<file path="src/rtl/seq_rf_arb_2req.sv">
// Two-requester sequencer sharing one 1R/1W register file.
// The read port and the write port each have their own round-robin arbiter.
// Each requester keeps at most one registered response outstanding.

// Two-way round-robin pick: a single candidate always wins, and a tie goes to prio.
module seq_rf_arb_2req_pick (
  input  logic [1:0] cand,
  input  logic       prio,
  output logic [1:0] gnt,
  output logic       prio_d
);
  // Resolve the grant, then point prio at the requester that did not win.
  always_comb begin
    gnt    = 2'b00;
    prio_d = prio;
    case (cand)
      2'b01:   gnt = 2'b01;
      2'b10:   gnt = 2'b10;
      2'b11:   gnt = prio ? 2'b10 : 2'b01;
      default: gnt = 2'b00;
    endcase
    if (gnt != 2'b00) prio_d = gnt[0];
  end
endmodule

// Response register for one requester.
// A grant loads it, a consume clears valid, and otherwise it holds.
module seq_rf_arb_2req_resp #(
  parameter int DATA_W = 8
) (
  input  logic              clk,
  input  logic              reset_n,
  input  logic              gnt,
  input  logic              is_wr,
  input  logic              resp_rdy,
  input  logic [DATA_W-1:0] rd_data,
  output logic              resp_val,
  output logic [DATA_W-1:0] resp_data
);
  logic              resp_val_q, resp_val_d;
  logic [DATA_W-1:0] resp_data_q, resp_data_d;

  // Next response state.
  // A new grant refills the slot in the same cycle the old response is consumed.
  // Write acks return zero data.
  always_comb begin
    resp_val_d  = resp_val_q;
    resp_data_d = resp_data_q;
    if (gnt) begin
      resp_val_d  = 1'b1;
      resp_data_d = is_wr ? '0 : rd_data;
    end else if (resp_rdy) begin
      resp_val_d  = 1'b0;
    end
  end

  // Response register. An asynchronous reset drops any pending response.
  always_ff @(posedge clk or negedge reset_n) begin
    if (!reset_n) begin
      resp_val_q  <= 1'b0;
      resp_data_q <= '0;
    end else begin
      resp_val_q  <= resp_val_d;
      resp_data_q <= resp_data_d;
    end
  end

  assign resp_val  = resp_val_q;
  assign resp_data = resp_data_q;
endmodule

module seq_rf_arb_2req #(
  parameter int DATA_W = 8,
  parameter int ADDR_W = 3
) (
  input  logic                clk,
  input  logic                reset_n,
  input  logic [1:0]          req_val,
  output logic [1:0]          req_rdy,
  input  logic [1:0]          req_wr,
  input  logic [2*ADDR_W-1:0] req_addr,
  input  logic [2*DATA_W-1:0] req_data,
  output logic [1:0]          resp_val,
  input  logic [1:0]          resp_rdy,
  output logic [2*DATA_W-1:0] resp_data,
  output logic [ADDR_W-1:0]   rf_read_addr,
  input  logic [DATA_W-1:0]   rf_read_data,
  output logic                rf_write_en,
  output logic [ADDR_W-1:0]   rf_write_addr,
  output logic [DATA_W-1:0]   rf_write_data
);
  logic [1:0][ADDR_W-1:0] addr_a;
  logic [1:0][DATA_W-1:0] data_a;
  logic [1:0][DATA_W-1:0] resp_data_a;
  logic [1:0]             elig, rd_cand, wr_cand, rd_gnt, wr_gnt;
  logic                   rd_prio_q, rd_prio_d, wr_prio_q, wr_prio_d;

  assign addr_a    = req_addr;
  assign data_a    = req_data;
  assign resp_data = resp_data_a;

  // A requester may issue only when its response slot is empty or being drained now.
  // This puts resp_rdy on a combinational path to req_rdy.
  assign elig    = req_val & (~resp_val | resp_rdy);
  assign rd_cand = elig & ~req_wr;
  assign wr_cand = elig & req_wr;

  seq_rf_arb_2req_pick u_rd_pick (
    .cand(rd_cand), .prio(rd_prio_q), .gnt(rd_gnt), .prio_d(rd_prio_d)
  );
  seq_rf_arb_2req_pick u_wr_pick (
    .cand(wr_cand), .prio(wr_prio_q), .gnt(wr_gnt), .prio_d(wr_prio_d)
  );

  // Each requester is either reading or writing, so it wins at most one port.
  assign req_rdy = rd_gnt | wr_gnt;

  // Steer the winners onto the RF ports. Idle ports drive zero.
  always_comb begin
    rf_read_addr  = '0;
    rf_write_en   = 1'b0;
    rf_write_addr = '0;
    rf_write_data = '0;
    if (rd_gnt[1])      rf_read_addr = addr_a[1];
    else if (rd_gnt[0]) rf_read_addr = addr_a[0];
    if (wr_gnt[1]) begin
      rf_write_en   = 1'b1;
      rf_write_addr = addr_a[1];
      rf_write_data = data_a[1];
    end else if (wr_gnt[0]) begin
      rf_write_en   = 1'b1;
      rf_write_addr = addr_a[0];
      rf_write_data = data_a[0];
    end
  end

  // Priority pointers. Requester 0 is favoured out of reset.
  always_ff @(posedge clk or negedge reset_n) begin
    if (!reset_n) begin
      rd_prio_q <= 1'b0;
      wr_prio_q <= 1'b0;
    end else begin
      rd_prio_q <= rd_prio_d;
      wr_prio_q <= wr_prio_d;
    end
  end

  // One response register per requester.
  // A read captures the RF read data in its grant cycle, so a same-cycle write is forwarded by the RF.
  for (genvar i = 0; i < 2; i++) begin : g_resp
    seq_rf_arb_2req_resp #(.DATA_W(DATA_W)) u_resp (
      .clk      (clk),
      .reset_n  (reset_n),
      .gnt      (req_rdy[i]),
      .is_wr    (req_wr[i]),
      .resp_rdy (resp_rdy[i]),
      .rd_data  (rf_read_data),
      .resp_val (resp_val[i]),
      .resp_data(resp_data_a[i])
    );
  end
endmodule
</file>
<file path="config.mk">
export PLATFORM = ihp-sg13g2
export DESIGN_NAME = seq_rf_arb_2req
export DESIGN_NICKNAME = d
export VERILOG_FILES = /design/src/rtl/seq_rf_arb_2req.sv
export SDC_FILE = /design/constraint.sdc
export NUM_CORES = 1
export LEC_CHECK = 0
export BUFFER_PORTS_ARGS = -buffer_cell sg13g2_buf_2
export CAP_MARGIN = 20
export CORE_AREA = 24 24 98 101
export DETAILED_ROUTE_END_ITERATION = 6
export DIE_AREA = 0 0 122 125
export PLACE_DENSITY = 0.8
export RECOVER_POWER = 50
export SLEW_MARGIN = 10
export SYNTH_ARGS = -nofsm -noshare
export SYNTH_HDL_FRONTEND = slang
export SYNTH_SLANG_ARGS = --single-unit
</file>
<file path="constraint.sdc">
create_clock -name clk -period 0.94 [get_ports clk]
set_clock_uncertainty 0.05 [all_clocks]
set_input_delay 0.094 -clock clk [delete_from_list [all_inputs] [get_ports clk]]
set_output_delay 0.094 -clock clk [all_outputs]
set_load 0.02 [all_outputs]
</file>
==> results.cfg, run 1 <==
[sta]
drv_fanout = 0
max_slew.worst_pin.slew_ns = 0.224
timing.hold.ws_ns = 0.0569
max_slew_margin = 0.911
setup_viol = 26
finalHoldViolCount = 0
period_share = 1.24
fmax_mhz = 856
worst_slack_ns = -0.228
period_minus_slack_ns = 1.17
rsz0062_at_grt = yes
drv_slew = 0

[critical_path]
worstPathArrival_ns = 1.02
worst_path_most_repeated_cell = buf_2
crit_chain = nand2b_1 -> and3_2 -> a21o_1 -> buf_2 -> o21ai_1 -> buf_2
cp_max_fo = 4
cp.required_ns = 0.80
critical-path-top-delay-family = buffers and inverters
cp.buffers_inverters = 2
crit_path_top_delay_cell = dfrbpq_1
crit_path_start_kind = register
crit_type = register to primary output
critical_path.max_stage_delay_ns = 0.19
crit_path_end_kind = primary output

[synthesis]
netlist_top_cells_count = inv_1, dfrbpq_1, o21ai_1
synthesis.instances = 157
yosys.area.top_type_share = 0.442
yosysWarnings = 1
synthFlopType = dfrbpq_1
synth_seq_cells = 20
synth_area_per_cell_um2 = 14.1
ys_types = 23
syn_area_um2 = 2220
yosysMostFrequentCell = inv_1
syn-num-nets = 195
synth_area_leaders = dfrbpq_1, inv_1, o21ai_1
yosysTopAreaCell = dfrbpq_1
seq_area_frac_synth = 0.442

[cells_and_area]
fin_cells = 257
fin_nets = 297
n_antenna_cell = 0
area_growth_pct = 48.9
layout-drive-gt1-share = 0.428

[route]
via_per_inst = 5.37
drtIter0Drc = 80
totalWireLength_um = 6410
vias = 1379
ant_nets = 0
drc = 0
post_drt_wl_per_cell_um = 24.9
first_pass_iters = 4

[job]
maxCapViolations = 0

[global_route]
antenna_found_initial = 0
overflow = 0
track_usage = 0.0556
grt_first_pass_wirelength_um = 9270
grt_pass1_vias = 1445
grt_max_degree = 9

[clock_network]
htreeDepth = 2
cts_root_buf = buf_4
clkTransAtPathRegs_ns = 0.04
cts_buffers = 5
holdBufCountCts = 0
clock_latency_ns = 0.19
cts_tree = built
cts_buffer_depth = 2
cts_sinks = 20

[placed_design]
numPortBuffers = 72
routabilityCongestion = 0.590
place_inst = 244
dp_hpwl_um = 5240

[power]
leakage_nw = 150
ir_drop_mv = 5.02
p_per_area_nw_per_um2 = 740
p_int_mw = 1.84
p_total_mw = 2.45
pwr-share-seq = 0.566
clock_power_share = 0.155
switching_share = 0.247
p_switching_mw = 0.603
power_frac_comb = 0.280

[outcome]
violations = setup timing
status = complete, but fails checks

[floorplan]
dieArea_um2 = 15300
die_h_um = 125
start_util = 0.418
boundaryPins = 73
die_w_um = 122
row_count = 19
core-area_um2 = 5310
taps = 0

[worst_hold_path]
min_path_type = input pin to register
## metrics by stage
stage	util	setup slack [ns]	area, um^2	TNS (ns)
floorplan	-	-0.0336	2230	-0.272
global placement	0.569	-0.0112	3020	-0.111
detailed placement	0.569	-0.0577	3020	-0.458
CTS	0.600	-0.227	3190	-3.54
global route	0.622	-0.324	3300	-6.39
finish	0.622	-0.228	3300	-3.92
## state kept, by name, indices dropped and copies added, names as in the netlist
register                 flops
wr_prio_q                    1
g_resp.u_resp.resp_val       2
g_resp.u_resp.resp_data     16
rd_prio_q                    1
## power groups by stage
stage                     clock [mW]  sequential [mW]  combinational (mW)
after floorplan                    0             1.44               0.274
after global placement             0             1.39               0.612
after detailed placement           0             1.39               0.624
after CTS                      0.385             1.38               0.650
after global routing           0.420             1.40               0.747
final                          0.379             1.38               0.684
## path summary, 6_finish.rpt
kind	start	end	slack, ns	cells after the start
min in group asynchronous	reset_n	g_resp[0].u_resp.resp_data[2]	0.18	1
min	rf_read_data[7]	g_resp[0].u_resp.resp_data[7]	0.06	2
max in group asynchronous	reset_n	g_resp[0].u_resp.resp_data[7]	0.37	2
max	g_resp[0].u_resp.resp_val	rf_write_addr[1]	-0.23	6
min reg2reg	g_resp[1].u_resp.resp_data[3]	g_resp[1].u_resp.resp_data[3]	0.27	1
max reg2reg	g_resp[0].u_resp.resp_val	g_resp[0].u_resp.resp_data[0]	-0.10	8
## layout make-up
type                            instances  area (um^2)
Inverter                               32          176
Clock buffer                            5         72.6
Multi-Input combinational cell         92         1010
Sequential cell                        20          983
Fill cell                             287         2000
Timing Repair Buffer                  108         1060
## placed cells by master, fill, tap and decap left out, types with 2 or more instances in the layout
cell type	netlist	layout
nand2b_1	3	3
nor3_2	1	3
inv_1	32	31
buf_4	0	7
a21oi_2	0	8
buf_2	3	79
dfrbpq_2	0	2
buf_8	1	5
mux2_1	8	8
a21o_1	9	9
buf_1	9	21
nor2b_1	2	2
dfrbpq_1	20	18
and2_1	3	3
nor3_1	8	6
nand3_1	17	17
a22oi_1	2	2
o21ai_1	18	18
nand2_1	6	6
## metal layers
metal,GRT usage,share of wire,wire [um],up-vias
Metal1,-,-,-,725
Metal2,0.131,0.50,3210,633
Metal3,0.0948,0.48,3100,21
Metal4,0,0.014,90,0
Metal5,0,0,0,-
## timing repair
action	CTS	global route
gates resized for setup	12	18
setup buffers	10	4
setup endpoints to repair	32	35
pin swaps	17	3
## cells by family after synthesis
logic type	share of synthesized area
AO/OA/AOI/OAI	0.168
buffers and inverters	0.131
flip-flops	0.442
multiplexers	0.0654
AND/OR/NAND/NOR	0.195
(Power assumes the default switching activity.)
==> inputs of run 2 (changes only) <==
CELL_PAD_IN_SITES_DETAIL_PLACEMENT = 2   (was default)
CELL_PAD_IN_SITES_GLOBAL_PLACEMENT = 2   (was default)
CORE_AREA = 24 24 122 125   (was 24 24 98 101)
DIE_AREA = 0 0 146 149   (was 0 0 122 125)
MAX_ROUTING_LAYER = Metal4   (was default)
PLACE_DENSITY = 0.79   (was 0.8)
==> results.cfg, run 2 (synthesized netlist as in run 1, its figures left out) <==
[outcome]
status = complete, but fails checks
violations = setup timing

[cells_and_area]
seqCellArea_um2 = 983
largest_register_ffs = 16
multiInputGateArea_um2 = 967
design_area_um2 = 3410
fin_nets = 307
utilization = 0.354
layout-drive-gt1-share = 0.404
area_growth_pct = 53.7
mostFrequentLayoutCells = buf_2, inv_1, buf_1
n_antenna_cell = 0
layout_commonest_cell = buf_2
fill_cells = 702

[critical_path]
timing.rr.start = wr_prio_q
cp.required_ns = 0.80
reg2reg_to = g_resp[1].u_resp.resp_data[1]
rr_worst_depth = 7
worst_path_most_repeated_cell = buf_2
rrSetupSlack_ns = -0.16
crit_path_top_delay_cell = dfrbpq_1
crit_path_end_kind = primary output
crit_type = register to primary output
cp.buffers_inverters = 2
critical_path.max_stage_delay_ns = 0.19
cp_max_fo = 3
crit_path_start_kind = register
crit_chain = nand2b_2 -> buf_2 -> nand3_1 -> or2_1 -> o21ai_1 -> buf_2
worstPathArrival_ns = 1.07
critical-path-top-delay-family = simple AND/OR/NAND/NOR gates

[clock_network]
clock_latency_ns = 0.18
holdBufCountCts = 0
cts_tree = built
cts_buffer_depth = 2
htreeDepth = 2
cts_sinks = 20
cts_buffers = 5
cts_root_buf = buf_4
clkTransAtPathRegs_ns = 0.04

[floorplan]
die_w_um = 146
start_util = 0.231
dieArea_um2 = 21800
row_count = 26
boundaryPins = 73
die_h_um = 149
taps = 0
core-area_um2 = 9620

[sta]
worst_slack_ns = -0.269
max_slew.worst_pin.slew_ns = 0.236
period_share = 1.29
period_minus_slack_ns = 1.21
drv_slew = 0
rsz0062_at_grt = yes
setup_viol = 34
drv_fanout = 0
finalHoldViolCount = 0
max_slew_margin = 0.906
fmax_mhz = 827
tns_ns = -6.29

[route]
via_per_inst = 5.32
post_drt_wl_per_cell_um = 30.0
wl_metal3_um = 2920
wirelength_metal2_um = 4990
route.metal4.wl_um = 90
ant_nets = 0
drtIter0Drc = 84
vias = 1420
drc = 0
first_pass_iters = 4
totalWireLength_um = 8000

[global_route]
grt_pass1_vias = 1545
antenna_found_initial = 0
grt_first_pass_wirelength_um = 11500
grt_max_degree = 9
track_usage = 0.0685
overflow = 0

[worst_hold_path]
min_to = g_resp[0].u_resp.resp_data[2]
min_path_type = input pin to register
min-delay-start = rf_read_data[2]
hold_depth = 2

[placed_design]
dpl_cell_area_um2 = 3080
routabilityCongestion = 0.638
numPortBuffers = 72
pre_cts_slack_ns = -0.158
dp_hpwl_um = 6570

[power]
p_per_area_nw_per_um2 = 733
leakage_nw = 401
p_total_mw = 2.50
ir_drop_mv = 4.96

[job]
maxCapViolations = 0
-- run 2: changes by cell type in the layout (fill, tap and decap cells not counted), sizes merged --
| cell | delta |
|---|---|
| buf | +10 |
-- run 2: worst max path at each step --
stage,slack [ns],to,depth (start not counted),start
2_1_floorplan,-0.03,rf_write_addr[0],6,g_resp[0].u_resp.resp_val
3_3_place_gp,-0.07,rf_write_addr[2],6,g_resp[0].u_resp.resp_val
3_5_place_dp,-0.16,g_resp[0].u_resp.resp_data[5],5,wr_prio_q
4_1_cts,-0.28,rf_write_data[7],6,g_resp[1].u_resp.resp_val
5_1_grt,-0.36,rf_read_addr[1],6,g_resp[1].u_resp.resp_val
6_report,-0.27,rf_read_addr[0],6,g_resp[1].u_resp.resp_val
-- run 2: routing by layer --
metal   track usage  share of wire  vias up
Metal5            -              0        -
Metal2        0.141           0.62      664
Metal3       0.0658           0.37       12
Metal4            0          0.011        0
Metal1            -              -      744
-- run 2: per-stage QoR --
| step | hold WS, ns | std cells |
|---|---|---|
| global placement | 0.247 | 251 |
| CTS | 0.0563 | 266 |
| floorplan | 0.141 | 157 |
| global route | 0.0574 | 267 |
| detailed placement | 0.253 | 251 |
| finish | 0.0627 | 267 |
-- run 2: report_power, final --
part	total, mW	internal [mW]	switching [mW]
combinational	0.747	0.361	0.386
sequential	1.39	1.33	0.0567
clock	0.365	0.195	0.170
-- run 2: layout make-up --
type	instances	share of cell area
clock buffer	5	0.0213
inverter	32	0.0516
multi-input combinational	92	0.284
sequential	20	0.288
timing repair buffer	118	0.355
-- run 2: repair_timing --
action,4_1_cts,5_1_grt
setup buffers,12,3
pin swaps,11,23
setup endpoints to repair,33,35
resized for setup,19,11
==> inputs of run 3 (changes only) <==
CTS_BUF_LIST = sg13g2_buf_8   (was default)
==> results.cfg, run 3 (synthesized netlist as in run 1, its figures left out) <==
[outcome]
status = complete, but fails checks
violations = setup timing

[route]
wirelength_metal2_um = 4980
drc = 0
totalWireLength_um = 7890
post_drt_wl_per_cell_um = 29.2
drtIter0Drc = 56
route.metal4.wl_um = 18
wl_metal3_um = 2890
via_per_inst = 5.17
ant_nets = 0
first_pass_iters = 5
vias = 1396

[global_route]
track_usage = 0.0693
overflow = 0
antenna_found_initial = 0
grt_first_pass_wirelength_um = 11700
grt_max_degree = 9
grt_pass1_vias = 1567

[cells_and_area]
fin_nets = 310
layout_commonest_cell = buf_2
utilization = 0.360
n_antenna_cell = 0
layout-drive-gt1-share = 0.404
design_area_um2 = 3460
fill_cells = 694
largest_register_ffs = 16
mostFrequentLayoutCells = buf_2, inv_1, buf_1
area_growth_pct = 56.1

[critical_path]
crit_chain = nand2b_2 -> nand3_1 -> a21o_1 -> buf_2 -> buf_2 -> o21ai_1 -> buf_2
crit_path_start_kind = register
crit_path_top_delay_cell = dfrbpq_1
worstPathArrival_ns = 1.02
crit_path_end_kind = primary output
cp_max_fo = 3
crit_type = register to primary output
critical_path.max_stage_delay_ns = 0.18
cp.required_ns = 0.80
worst_path_most_repeated_cell = buf_2

[floorplan]
taps = 0
die_w_um = 146
core-area_um2 = 9620
row_count = 26
dieArea_um2 = 21800
start_util = 0.231
boundaryPins = 73
die_h_um = 149

[clock_network]
clock_latency_ns = 0.14
cts_tree = built
htreeDepth = 2
cts_buffer_depth = 2
cts_buffers = 5
holdBufCountCts = 0
cts_root_buf = buf_8
clkTransAtPathRegs_ns = 0.02
cts_sinks = 20

[placed_design]
pre_cts_slack_ns = -0.158
numPortBuffers = 72
dp_hpwl_um = 6570
routabilityCongestion = 0.638
dpl_cell_area_um2 = 3080

[sta]
max_slew.worst_pin.slew_ns = 0.231
max_slew_margin = 0.908
fmax_mhz = 858
setup_viol = 35
timing.hold.ws_ns = 0.108
tns_ns = -5.03
period_minus_slack_ns = 1.17
period_share = 1.24
worst_slack_ns = -0.225
drv_fanout = 0
drv_slew = 0
rsz0062_at_grt = yes
finalHoldViolCount = 0

[job]
maxCapViolations = 0

[power]
leakage_nw = 401
ir_drop_mv = 13.1
p_per_area_nw_per_um2 = 785

[worst_hold_path]
min_path_type = input pin to register
-- run 3: where the power goes --
group	switching (mW)	total (mW)	internal [mW]
Sequential	0.0565	1.39	1.33
Combinational	0.379	0.733	0.354
Clock	0.205	0.596	0.391
-- run 3: final timing paths --
path                                          startpoint                             to  slack, ns  cells after the start
setup / recovery               g_resp[1].u_resp.resp_val               rf_write_addr[0]      -0.23                      7
hold / removal                           rf_read_data[2]  g_resp[0].u_resp.resp_data[2]       0.11                      2
setup reg to reg               g_resp[0].u_resp.resp_val  g_resp[0].u_resp.resp_data[5]      -0.12                      8
hold reg to reg            g_resp[1].u_resp.resp_data[3]  g_resp[1].u_resp.resp_data[3]       0.26                      1
max in group asynchronous                        reset_n  g_resp[0].u_resp.resp_data[4]       0.37                      2
min in group asynchronous                        reset_n  g_resp[1].u_resp.resp_data[0]       0.17                      1
-- run 3: what timing repair did --
| action | CTS | global route |
|---|---|---|
| gates resized for setup | 20 | 9 |
| endpoints found under the setup margin | 33 | 35 |
| setup buffers | 11 | 6 |
| pin swaps | 9 | 11 |
-- run 3: final cells by class --
type                            count  area, um^2  area share
Multi-Input combinational cell     92         965       0.279
Clock buffer                        5         118      0.0340
Timing Repair Buffer              121        1220       0.353
Inverter                           32         176      0.0508
Sequential cell                    20         983       0.284
-- run 3: through the flow --
step / power [mW] / cells
2_1_floorplan: 1.72 / 157
3_5_place_dp: 2.05 / 251
4_1_cts: 2.72 / 265
5_1_grt: 2.84 / 270
3_3_place_gp: 2.03 / 251
6_report: 2.72 / 270
-- run 3: critical path, delay by kind of cell (launching register included) --
| kind | cells | cell delay [ns] |
|---|---|---|
| AOI/OAI and AO/OA | 2 | 0.24 |
| buffers and inverters | 3 | 0.28 |
| DFF | 1 | 0.18 |
| and+or+nand+nor | 2 | 0.19 |
-- run 3: metal layers --
metal	track usage	part of all wire
Metal5	-	0
Metal4	0	0.0023
Metal2	0.143	0.63
Metal3	0.0659	0.37
